## config.mk

```make
export PLATFORM = asap7
export DESIGN_NAME = multi_digit_disp
export DESIGN_NICKNAME = d
export VERILOG_FILES = /design/src/rtl/multi_digit_disp.sv
export SDC_FILE = /design/constraint.sdc
export NUM_CORES = 1
export LEC_CHECK = 0
export BUFFER_PORTS_ARGS = -buffer_cell BUFx2_ASAP7_75t_R
export CAP_MARGIN = 40
export CELL_PAD_IN_SITES_DETAIL_PLACEMENT = 2
export CELL_PAD_IN_SITES_GLOBAL_PLACEMENT = 2
export CORE_UTILIZATION = 36
export CORNER = BC
export DETAILED_ROUTE_END_ITERATION = 6
export PLACE_DENSITY_LB_ADDON = 0.2
export SLEW_MARGIN = 20
export SYNTH_ARGS = -nofsm -noshare
export SYNTH_HDL_FRONTEND = slang
export SYNTH_SLANG_ARGS = --single-unit
```

## constraint.sdc

```tcl
# times in ps, capacitances in fF
create_clock -name clk -period 150 [get_ports clk]
set_input_delay 7.5 -clock clk [delete_from_list [all_inputs] [get_ports clk]]
set_output_delay 7.5 -clock clk [all_outputs]
set_load 5 [all_outputs]
```

## src/rtl/multi_digit_disp.sv

```systemverilog
// multi_digit_disp: serial double-dabble binary-to-BCD converter driving DIGITS active-low seven-segment digits
module multi_digit_disp #(
  parameter int WIDTH    = 8,
  parameter int DIGITS   = 3,
  parameter int BLANK_LZ = 1
) (
  input  logic                  clk,
  input  logic                  reset_n,
  input  logic [WIDTH-1:0]      value_in,
  input  logic                  load,
  output logic                  busy,
  output logic                  done,
  output logic                  overflow,
  output logic [7*DIGITS-1:0]   seg_out
);
  localparam int BW = 4 * DIGITS;
  localparam int CW = $clog2(WIDTH + 1);
  localparam int unsigned LIM = 10 ** DIGITS;
  localparam bit CAN_OVF = (64'd1 << WIDTH) > 64'(LIM);
  localparam logic [6:0] BLANK = 7'b1111111;
  localparam logic [6:0] DASH  = 7'b0111111;
  localparam logic [6:0] SEG [10] = '{7'b1000000, 7'b1111001, 7'b0100100, 7'b0110000, 7'b0011001,
                                      7'b0010010, 7'b0000010, 7'b1111000, 7'b0000000, 7'b0010000};
  typedef enum logic [1:0] {IDLE, CONVERT, UPDATE} state_t;
  state_t state, state_n;
  logic [WIDTH-1:0] bin;
  logic [BW-1:0] bcd, adj;
  logic [BW+WIDTH-1:0] sh;
  logic [CW-1:0] cnt;
  logic ovf_q, lead;
  logic [7*DIGITS-1:0] seg_n;
  assign busy = state != IDLE;
  always_ff @(posedge clk or negedge reset_n)
    if (!reset_n) state <= IDLE;
    else state <= state_n;
  always_comb begin
    state_n = state == IDLE    ? (load ? CONVERT : IDLE) :
              state == CONVERT ? (cnt == CW'(WIDTH - 1) ? UPDATE : CONVERT) : IDLE;
  end
  // one double-dabble step: correct every nibble, then shift the whole {bcd,bin} left
  always_comb begin
    adj = bcd;
    for (int k = 0; k < DIGITS; k++)
      adj[4*k+:4] = bcd[4*k+:4] >= 4'd5 ? bcd[4*k+:4] + 4'd3 : bcd[4*k+:4];
    sh = {adj, bin} << 1;
  end
  // lead stays high while every digit from the top down to k is zero
  always_comb begin
    lead = 1'b1;
    seg_n = '0;
    for (int k = DIGITS - 1; k >= 0; k--) begin
      lead = lead & (bcd[4*k+:4] == 4'd0);
      seg_n[7*k+:7] = ovf_q ? DASH :
                      (BLANK_LZ != 0 && lead && k != 0) ? BLANK :
                      bcd[4*k+:4] > 4'd9 ? BLANK : SEG[bcd[4*k+:4]];
    end
  end
  always_ff @(posedge clk or negedge reset_n)
    if (!reset_n) begin
      bin      <= '0;
      bcd      <= '0;
      cnt      <= '0;
      ovf_q    <= 1'b0;
      overflow <= 1'b0;
      done     <= 1'b0;
      seg_out  <= '1;
    end else begin
      done <= state == UPDATE;
      if (state == IDLE && load) begin
        bin   <= value_in;
        bcd   <= '0;
        cnt   <= '0;
        ovf_q <= CAN_OVF && (32'(value_in) >= LIM);
      end else if (state == CONVERT) begin
        bcd <= sh[BW+WIDTH-1:WIDTH];
        bin <= sh[WIDTH-1:0];
        cnt <= cnt + 1'b1;
      end
      if (state == UPDATE) begin
        seg_out  <= seg_n;
        overflow <= ovf_q;
      end
    end
endmodule

```

Word level (Yosys, flattened, before mapping). Memories as Yosys holds them, arrays and structs flattened. Cells that the tools add are included.

Output and inout port bits: 24. Register bits after elaboration: 48. Memories: 3. Memory bits (read-only): 336.

$add $sub $neg: 4. Reductions and logical operators: 6. Multiplexer cells: 24. Order comparisons: 9. Eq/ne operators: 3. Bitwise gates (word level): 4.

Memories: (no name shown) (words 16, width 7, rd ports 1, clocked after memory_dff 0, write ports 0, RTL line 55) `bcd[4*k+:4] > 4'd9 ? BLANK : SEG[bcd[4*k+:4]];`; (no name shown) (words 16, width 7, rd ports 1, clocked after memory_dff 0, write ports 0, RTL line 55); (no name shown) (words 16, width 7, rd ports 1, clocked after memory_dff 0, write ports 0, RTL line 55).

Operators with widths (count): 7-bit two-way mux (11); 12-bit two-way mux (2); 4-bit two-way mux (4); 8-bit two-way mux (2); 5-bit >= comparator, second input constant (3); 4-bit NOT with 5-bit output (3); 4-bit by 3-bit >= comparator with 1-bit output, second input constant (3); 4-bit greater-than comparator, second input constant (3); 4-bit by 2-bit adder with 4-bit output, second input constant (2); 4-bit logical NOT (2); 2-bit two-way mux (3); 4-bit by 1-bit adder with 4-bit output, second input constant (1); 4-bit by 3-bit == test with 1-bit output, second input constant (1); 2-bit nonzero test (2); 3-bit by 2-bit adder with 3-bit output, second input constant (1); 3-bit two-way mux (1); 2-bit by 1-bit == test with 1-bit output, second input constant (1); 2-bit == test, second input constant (1); 2-bit logical NOT (1); 1-bit AND (1); 1-bit logical AND (1); 1-bit two-way mux (1).

Logic depth before layout (Yosys ltp). Gate-level depths: netlist (run 1).

Depth in word-level cells: 6. Mapped depth: 6. Depth with buffers taken out: 5.

Worst setup path before layout (run 1). No wires, ideal clock.

Path kind: register to register. From: register bcd[5]. To: register seg_out[13]. Path slack: -2.9 ps. Cell stages (with the launch flop): 6. Buffers on the path: 1. Data arrival time: 138.2 ps. Cell sequence: DFFASRHQNx1 BUFx6f AO21x1 OA211x2 NAND2x1 OA21x2.

Word-level cells in the longest chain between the ends: 6.

RTL lines: start: declaration (RTL line 27) `logic [BW-1:0] bcd, adj;`; start signal: assignment (RTL line 75) `bcd <= sh[BW+WIDTH-1:WIDTH];`; 4-bit NOT with 5-bit output (not written as such) (RTL line 55); memory read 16 x 7 bit; 7-bit two-way mux (not written as such) (2 in a row) (RTL line 55); 7-bit two-way mux (RTL line 55); 7-bit two-way mux * (RTL line 54) `(BLANK_LZ != 0 && lead && k != 0) ? BLANK :`; end signal: assignment (RTL line 80) `seg_out <= seg_n;`; end: declaration (RTL line 14) `output logic [7*DIGITS-1:0] seg_out`.

Every way passes the cells marked *; elsewhere a longest branch is shown, timed or not. The select of a mux whose other input is x is not followed. A chain may end at the register's enable or synchronous reset.

Worst setup path in the final report (run 1).
From: register bcd[9]. To: register bcd[11].

Word-level cells in the longest chain between the ends: 4.

RTL lines: 4-bit by 3-bit >= comparator with 1-bit output or 3-bit by 2-bit adder with 3-bit output (tied branches) (RTL line 44) `adj[4*k+:4] = bcd[4*k+:4] >= 4'd5 ? bcd[4*k+:4] + 4'd3 : bcd[4*k+:4];`; 3-bit two-way mux * (RTL line 44); 12-bit two-way mux * (RTL line 74) `end else if (state == CONVERT) begin`; 12-bit two-way mux * (RTL line 69) `if (state == IDLE && load) begin`.

Marks and branches as above.

==> impl_metrics.ini, run 1 <==
[sta]
worst_slack_ps = -8.19
rsz0062_at_grt = yes
fmax_mhz = 6320
drv_slew = 0
setup_viol = 28
fin_crit_ps = 158
finClkSkew_ps = 4.77
relSlewSlack_pct = 86.3
worstMarginPinSlew_ps = 43.7
period_share_pct = 105
final_hold_viol_count = 0
finalSetupTns_ps = -151
whs_ps = 8.05

[final_layout]
ff_latch_area_sq_um = 18.2
finish.instance_area_sq_um = 54.4
num-nets-final = 448
drive_gt1_share_pct = 43.8
multi_input_area_sq_um = 18.1
area_growth_pct = 34.3
mostFrequentLayoutCells = 60 x BUFx2, 48 x DFFASRHQNx1, 48 x TIEHIx1, 47 x BUFx3, 38 x INVx1
final_common_cell = BUFx2
n_antenna_cell = 0
fillCellCount = 790

[synth]
syn-cell-area_sq_um = 40.5
yosysTopAreaCell = DFFASRHQNx1
yosysSeqAreaShare_pct = 44.9
ys_types = 35
synth-seq-cells = 48
synth_area_per_cell_sq_um = 0.142
synth_area_leaders = DFFASRHQNx1 45%, AO21x1 7.1%, INVx1 4.7%
yosys.area.top_type_share_pct = 44.9
ys.warnings.count = 1
synthCells = 285

[routing]
wl_per_cell_um = 1.83
final_antenna_net_count = 0
avgViaCountPerCell = 6.06
drtIter0Drc = 41
post-route-drc-count = 0
wl_m2_um = 355
vias = 3128
dr_wl_m4_um = 49
route.m3.wl_um = 522
dr.pass1.iters = 4
drt_wl_total_um = 944

[die]
die_w_um = 12.6
core_area_sq_um = 111
rows = 39
start_util_pct = 36.4
io_pins = 35
die-height_um = 12.6
die_area_sq_um = 159

[critical_path]
crit_type = reg -> reg
max_stage_delay_ps = 52
crit_fanout = 8
endpoint_kind = flop
cp.arrival_ps = 189
cp.required_ps = 181
slowest_stage = DFFASRHQNx1
crit_chain = BUFx6f > NAND2x2 > BUFx3 > AND3x1 > AO21x1 > AO32x1
startpoint_type = flop
crit_family = flip-flops
crit_buf_inv = 2

[status]
violations = negative setup slack
status = finished with violations

[pwr]
power.leakage_nw = 29.8
power.density_nw_per_um2 = 59600
ir_drop_uv = 15700
total_power_mw = 3.24

[hold_path]
hp-class = in -> reg

[global_route]
grt_overflow = 0
grtUsageTotal_pct = 7.47
grt_pass1_wl_mm = 1.55
grt_start_max_net_pins = 25
grt_pass1_vias = 3141

[clocking]
cts_htree_levels = 2
cts_made_buffers = 5
cts_tree = done
clock-sinks = 48
cts_root_buffer = BUFx2
cts_buffer_depth = 2
clk_latency_ps = 44
path_clk_slew_ps = 36

[placement]
post_dp_cell_area_sq_um = 49.4
gp_congestion = 0.524
portBuffers = 33
hpwlAfterDp_um = 675

[job]
max-cap-violations = 0
==> area by class of cell <==
type / count / share of cell area, %
Tie cell: 49 / 3.94
Tap cell: 78 / 4.18
Clock inverter: 3 / 0.402
Multi-Input combinational cell: 165 / 33.2
Sequential cell: 48 / 33.4
Inverter: 46 / 3.91
Clock buffer: 5 / 0.670
Timing Repair Buffer: 122 / 20.3
==> flip-flops by register name, summed over array words and instances (netlist names) <==
register,count
seg_out,21
bcd,12
bin,8
cnt,4
state,2
done,1
==> routing by layer <==
metal	track usage (%)	part of all wire (%)
M6	0	0
M3	17.1	55
M2	15.5	38
M5	1.53	1.7
M4	1.95	5.2
M7	0	0
==> worst paths after layout <==
| path | start | end | slack, ps | cells past startpoint |
|---|---|---|---|---|
| min in group asynchronous | reset_n | done | 9 | 5 |
| setup reg to reg | bcd[9] | bcd[11] | -8 | 6 |
| hold reg to reg | seg_out[7] | seg_out[7] | 38 | 1 |
| setup / recovery | bcd[9] | bcd[11] | -8 | 6 |
| max in group asynchronous | reset_n | seg_out[2] | 104 | 5 |
| hold / removal | value_in[1] | bin[1] | 8 | 5 |
==> timing repair <==
action,CTS,global route
setup endpoints to repair,43,42
pin swaps,5,28
endpoints found under the hold margin,61,0
hold buffers,23,0
setup buffers,10,11
gates resized for setup,11,13
==> kinds of logic (layout without fill, tap and decap cells) <==
kind of cell	Yosys count	count (layout)	share of synthesized area, %
AO/OA/AOI/OAI	102	102	27.5
other	2	49	0.216
buffers and inverters	70	176	11.2
flip-flops	48	48	44.9
adder cells (fa/ha/maj)	1	1	0.324
AND/OR/NAND/NOR	55	55	13.1
XOR/XNOR	7	7	2.81
==> report_power, final <==
| part | leakage, nW | internal [mW] | total (mW) | switching (mW) |
|---|---|---|---|---|
| clock | 0.364 | 0.0577 | 0.226 | 0.168 |
| combinational | 24.1 | 1.06 | 2.09 | 1.03 |
| sequential | 5.35 | 0.747 | 0.926 | 0.179 |
| total | 29.8 | 1.86 | 3.24 | 1.38 |
==> worst register-to-register path, stage by stage (launching register included) <==
cell and delay, ps:
DFFASRHQNx1 52, BUFx6f 20, NAND2x2 13, BUFx3 15
AND3x1 17, AO21x1 12, AO32x1 17
==> metrics by stage <==
step	util (%)	instances	setup slack (ps)
after floorplan	-	332	-2.93
after global placement	44.3	465	-2.10
after detailed placement	44.3	465	-7.09
after CTS	47.6	506	-7.16
after global routing	48.8	516	-13.7
final	48.8	516	-8.19
==> cell usage after synthesis <==
master and instances:
DFFASRHQNx1 48, INVx1 44, AO21x1 33, OA21x2 16, AO32x1 12, NAND2x1 12
BUFx3 11, AOI21x1 10, AOI22x1 8, OAI21x1 8, OR3x1 8, AND3x1 7
BUFx6f 7, OA211x2 7, AND2x2 6, OR2x2 6, NAND2x2 5, NOR2x1 5
XNOR2x2 5, BUFx2 4, OAI22x1 4, AND4x1 2, AO221x1 2, AO22x1 2
BUFx4f 2, INVx2 2, AND3x2 1, MAJx2 1, NOR2x2 1, NOR3x1 1
OR4x1 1, TIEHIx1 1, TIELOx1 1, XNOR2x1 1, XOR2x2 1
(Power assumes the default switching activity.)
==> inputs of run 2 (changes only) <==
CELL_PAD_IN_SITES_DETAIL_PLACEMENT = default   (was 2)
CELL_PAD_IN_SITES_GLOBAL_PLACEMENT = default   (was 2)
CORE_UTILIZATION = 38   (was 36)
==> run 2 against run 1 <==
  * The run still ends with negative setup slack unresolved
  * Final area decreased by 0.56%
  * Clock skew decreased by 0.071 ps
  * Register-to-register slack got worse by 2 ps
  * Sequential power decreased by 1%
  * Core utilization increased by 4.0 points
  * Routed wire length decreased by 20%
  * Largest cell class unchanged
  * Largest power group unchanged
==> impl_metrics.ini, run 2 (synthesis results as in run 1) <==
[pwr]
combPwrFrac_pct = 63.3
internal_power_mw = 1.90
power.density_nw_per_um2 = 59500
total_power_mw = 3.22
pwr-share-seq_pct = 28.5
swShare_pct = 41.1
ir_drop_uv = 15100
power.leakage_nw = 29.7
clockPowerShare_pct = 8.2
power_switching_mw = 1.32

[final_layout]
num-nets-final = 445
area_growth_pct = 33.5
top_regs = seg_out x21, bcd x12, bin x8
finish.instance_area_sq_um = 54.1
drive_gt1_share_pct = 42.3
mostFrequentLayoutCells = 58 x BUFx2, 48 x DFFASRHQNx1, 48 x TIEHIx1, 45 x BUFx3, 43 x INVx1
n_antenna_cell = 0
largest_reg_flops = 21
final_common_cell = BUFx2
top_register = seg_out

[routing]
wl_per_cell_um = 1.49
dr_wl_m4_um = 55
avgViaCountPerCell = 5.88
dr.pass1.iters = 3
wl_m2_um = 283
route.m3.wl_um = 400
drt_wl_total_um = 759
post-route-drc-count = 0
top_layer = M5
vias = 2994
final_antenna_net_count = 0
drtIter0Drc = 60

[die]
rows = 37
die-height_um = 12.3
core_area_sq_um = 102
die_area_sq_um = 152
start_util_pct = 39.5
io_pins = 35
die_w_um = 12.3

[placement]
portBuffers = 33
gp_congestion = 0.513
hpwlAfterDp_um = 571
post_dp_cell_area_sq_um = 48.9

[status]
status = finished with violations
violations = negative setup slack

[hold_path]
hp-class = in -> reg
hold_depth = 4
hold_start = value_in[7]

[critical_path]
path_depth = 5
crit_fanout = 8
max_stage_delay_ps = 62
startpoint_type = flop
endpoint_kind = flop
rr_startpoint = state[0]
ff2ff_path_depth = 5
crit_type = reg -> reg
crit_family = flip-flops
cp.required_ps = 180
cp.arrival_ps = 190
slowest_stage = DFFASRHQNx1
crit_buf_inv = 2
critPathLaunch = state[0]
crit_chain = INVx3 > OAI21x1 > BUFx6f > AO21x1 > AO32x1

[sta]
drv_slew = 0
final_hold_viol_count = 0
rsz0062_at_grt = yes
relSlewSlack_pct = 83.6
worst_slack_ps = -10.2
fin_crit_ps = 160
whs_ps = 1.36
finClkSkew_ps = 4.70
period_share_pct = 107
setup_viol = 34
fmax_mhz = 6240
worstMarginPinSlew_ps = 52.6
finalSetupTns_ps = -139

[clocking]
cts_tree = done
path_clk_slew_ps = 32
cts_made_buffers = 5
clk_latency_ps = 42
cts_buffer_depth = 2
cts_htree_levels = 2
clock-sinks = 48
cts_root_buffer = BUFx2

[job]
max-cap-violations = 0

[global_route]
grt_pass1_vias = 2868
grt_start_max_net_pins = 24
grt_overflow = 0
grtUsageTotal_pct = 6.43
grt_pass1_wl_mm = 1.29
==> run 2: per-stage QoR <==
| stage | utilization (%) | setup WS [ps] | std cells |
|---|---|---|---|
| 2_1_floorplan | - | -2.93 | 332 |
| 3_3_place_gp | 47.7 | -3.32 | 458 |
| 3_5_place_dp | 47.7 | -5.66 | 458 |
| 4_1_cts | 51.2 | -10.4 | 499 |
| 5_1_grt | 52.8 | -15.3 | 509 |
| 6_report | 52.8 | -10.2 | 509 |
==> run 2: worst reg2reg max path, stage by stage (launching register included) <==
cell and delay, ps:
DFFASRHQNx1 62, INVx3 19, OAI21x1 19, BUFx6f 18, AO21x1 13, AO32x1 17
==> run 2: power groups by stage <==
stage	Clock (mW)	Combinational, mW	Sequential (mW)
floorplan	0	1.49	0.901
global placement	0	1.81	0.957
detailed placement	0	1.82	0.960
CTS	0.269	1.93	0.916
global route	0.282	2.13	0.932
finish	0.264	2.04	0.917
==> run 2: cell type report <==
class	instances	area, sq um
inverter	46	2.08
timing repair buffer	118	10.7
tap	74	2.16
tie	49	2.14
clock buffer	7	0.714
timing repair inverter	1	0.0729
clock inverter	1	0.0729
sequential	48	18.2
multi-input combinational	165	18.0
fill	587	48.4
==> run 2: metal layers <==
layer | vias to the layer above | track usage [%]
M3 | 109 | 13.8
M5 | 0 | 1.75
M1 | 1205 | -
M4 | 19 | 1.93
M6 | 0 | 0
M7 | - | 0
M2 | 1661 | 13.8
==> run 2: path summary, 6_finish.rpt <==
path	end	slack, ps
worst max-delay path	bcd[11]	-10
worst min-delay path	bin[7]	1
worst max register to register	bcd[11]	-10
worst min register to register	seg_out[7]	38
max in group asynchronous	seg_out[15]	99
min in group asynchronous	cnt[3]	6
==> run 2: timing repair <==
action / CTS / global route
hold buffers: 21 / 0
cloned: 1 / 0
setup buffers: 11 / 10
pin swaps: 6 / 21
gates resized for setup: 4 / 18
hold endpoints to repair: 46 / 0
setup endpoints to repair: 33 / 46
==> inputs of run 3 (changes only) <==
CORE_UTILIZATION = 45   (was 38)
CTS_CLUSTER_SIZE = 16   (was default)
==> run 3 against run 2 <==
  * The run still ends with negative setup slack unresolved
  * Non-clock buffer count fell by 9
  * Count of clock-buffer cells in the layout rose by 1
  * Critical path depth did not move
  * Sequential share of layout area rose by 0.99 points
  * Final area fell by 2.9%
  * Total power fell by 2.8%
  * Via count fell by 0.47%
  * Global-route usage rose by 0.68 points
  * Clock power fell by 8.7%
  * Core utilization rose by 7.8 points
  * First-iteration DRC count fell by 10%
  * Sequential power rose by 2.3%
==> impl_metrics.ini, run 3 (synthesis results as in run 1) <==
[routing]
wl_per_cell_um = 1.50
drtIter0Drc = 54
avgViaCountPerCell = 6.04
post-route-drc-count = 0
drt_wl_total_um = 738
vias = 2980
dr.pass1.iters = 3
final_antenna_net_count = 0

[global_route]
grt_pass1_wl_mm = 1.27
grtUsageTotal_pct = 7.11
grt_start_max_net_pins = 49
grt_pass1_vias = 2858
grt_overflow = 0

[final_layout]
n_antenna_cell = 0
fillCellCount = 490
area_growth_pct = 29.7
top_regs = seg_out x21, bcd x12, bin x8
drive_gt1_share_pct = 41.2
fin_cells = 493
largest_reg_flops = 21
top_register = seg_out
final_common_cell = BUFx2
num-nets-final = 435
mostFrequentLayoutCells = 60 x BUFx2, 48 x DFFASRHQNx1, 48 x TIEHIx1, 43 x INVx1, 42 x BUFx3

[sta]
fmax_mhz = 6270
worst_slack_ps = -9.43
drv_slew = 0
fin_crit_ps = 159
setup_viol = 34
final_hold_viol_count = 0
rsz0062_at_grt = yes
relSlewSlack_pct = 75.8
finClkSkew_ps = 4.15
period_share_pct = 106
worstMarginPinSlew_ps = 77.3

[pwr]
combPwrFrac_pct = 62.3
internal_power_mw = 1.82
power.leakage_nw = 27.9
swShare_pct = 41.8
power.density_nw_per_um2 = 59500
clockPowerShare_pct = 7.7
ir_drop_uv = 12700
power_switching_mw = 1.31
total_power_mw = 3.13
pwr-share-seq_pct = 30.0

[clocking]
cts_root_buffer = BUFx2
path_clk_slew_ps = 31
cts_tree = done
clk_latency_ps = 41
cts_buffer_depth = 2
clock-sinks = 48
cts_made_buffers = 5
cts_htree_levels = 2

[placement]
place_inst = 454
hpwlAfterDp_um = 544
portBuffers = 33
gp_congestion = 0.528
post-place-ws_ps = -3.86

[status]
status = finished with violations
violations = negative setup slack

[critical_path]
startpoint_type = flop
crit_fanout = 6
endpoint_kind = flop
cp.arrival_ps = 187
crit_type = reg -> reg
cp.required_ps = 177

[job]
max-cap-violations = 0

[die]
start_util_pct = 46.7
die_w_um = 11.5
die_area_sq_um = 132
io_pins = 35
die-height_um = 11.5
rows = 34
core_area_sq_um = 86.8

[hold_path]
hp-class = in -> reg
[run 3: changes by cell type in the layout (fill, tap and decap cells not counted)]
cell,change
AND2x2,+1
AND2x4,-1
BUFx2,+2
BUFx3,-3
BUFx4f,+1
BUFx6f,-7
BUFx8,-1
INVx2,+2
INVx3,-4
NAND2x1,-1
NAND2x2,+1
[run 3: area by class of cell]
type / instances / area, sq um / area share, %
sequential: 48 / 18.2 / 34.6
multi-input combinational: 165 / 18.0 / 34.2
timing repair buffer: 109 / 9.55 / 18.2
tie: 49 / 2.14 / 4.08
inverter: 46 / 2.06 / 3.91
tap: 68 / 1.98 / 3.77
clock buffer: 8 / 0.685 / 1.30
[run 3: worst paths after layout]
check / from / end / slack, ps / cells after the start
setup / recovery: state[0] / bcd[11] / -9 / 5
hold / removal: value_in[7] / bin[7] / 3 / 4
setup reg to reg: state[0] / bcd[11] / -9 / 5
hold reg to reg: seg_out[3] / seg_out[3] / 38 / 1
max in group asynchronous: reset_n / seg_out[2] / 89 / 5
min in group asynchronous: reset_n / cnt[2] / 10 / 5
[run 3: worst max-delay path: stages (launching register included)]
cell	delay, ps
DFFASRHQNx1	58
INVx2	22
BUFx6f	17
AND3x1	17
AO21x1	13
AO32x1	17
[run 3: metrics by stage]
step / util, % / instance area [sq um] / hold WS, ps / setup TNS [ps]
after floorplan: - / 42.6 / -18.3 / -3.42
after global placement: 56.3 / 48.8 / 23.6 / -14.6
after detailed placement: 56.3 / 48.8 / 24.1 / -41.9
after CTS: 59.8 / 51.9 / 0.00372 / -146
after global routing: 60.6 / 52.6 / 1.71 / -307
final: 60.6 / 52.6 / 3.48 / -161
[run 3: routing by layer]
| layer | up-vias | track usage, % | routed length [um] |
|---|---|---|---|
| M7 | - | 0 | 0 |
| M6 | 0 | 0 | 0 |
| M2 | 1666 | 15.3 | 281 |
| M1 | 1185 | - | - |
| M4 | 20 | 1.98 | 47 |
| M5 | 0 | 1.55 | 14 |
| M3 | 109 | 15.6 | 395 |
[run 3: power by group through the flow]
stage / Combinational [mW] / Sequential (mW) / Clock, mW
after floorplan: 1.49 / 0.901 / 0
after global placement: 1.80 / 0.973 / 0
after detailed placement: 1.81 / 0.977 / 0
after CTS: 1.90 / 0.945 / 0.246
after global routing: 2.04 / 0.956 / 0.257
final: 1.95 / 0.938 / 0.241
[run 3: repair_timing]
item,in CTS,in global routing
hold endpoints to repair,61,3
gates resized for setup,8,4
endpoints found under the setup margin,39,43
hold buffers,19,2
setup buffers,7,3
pin swaps,18,8
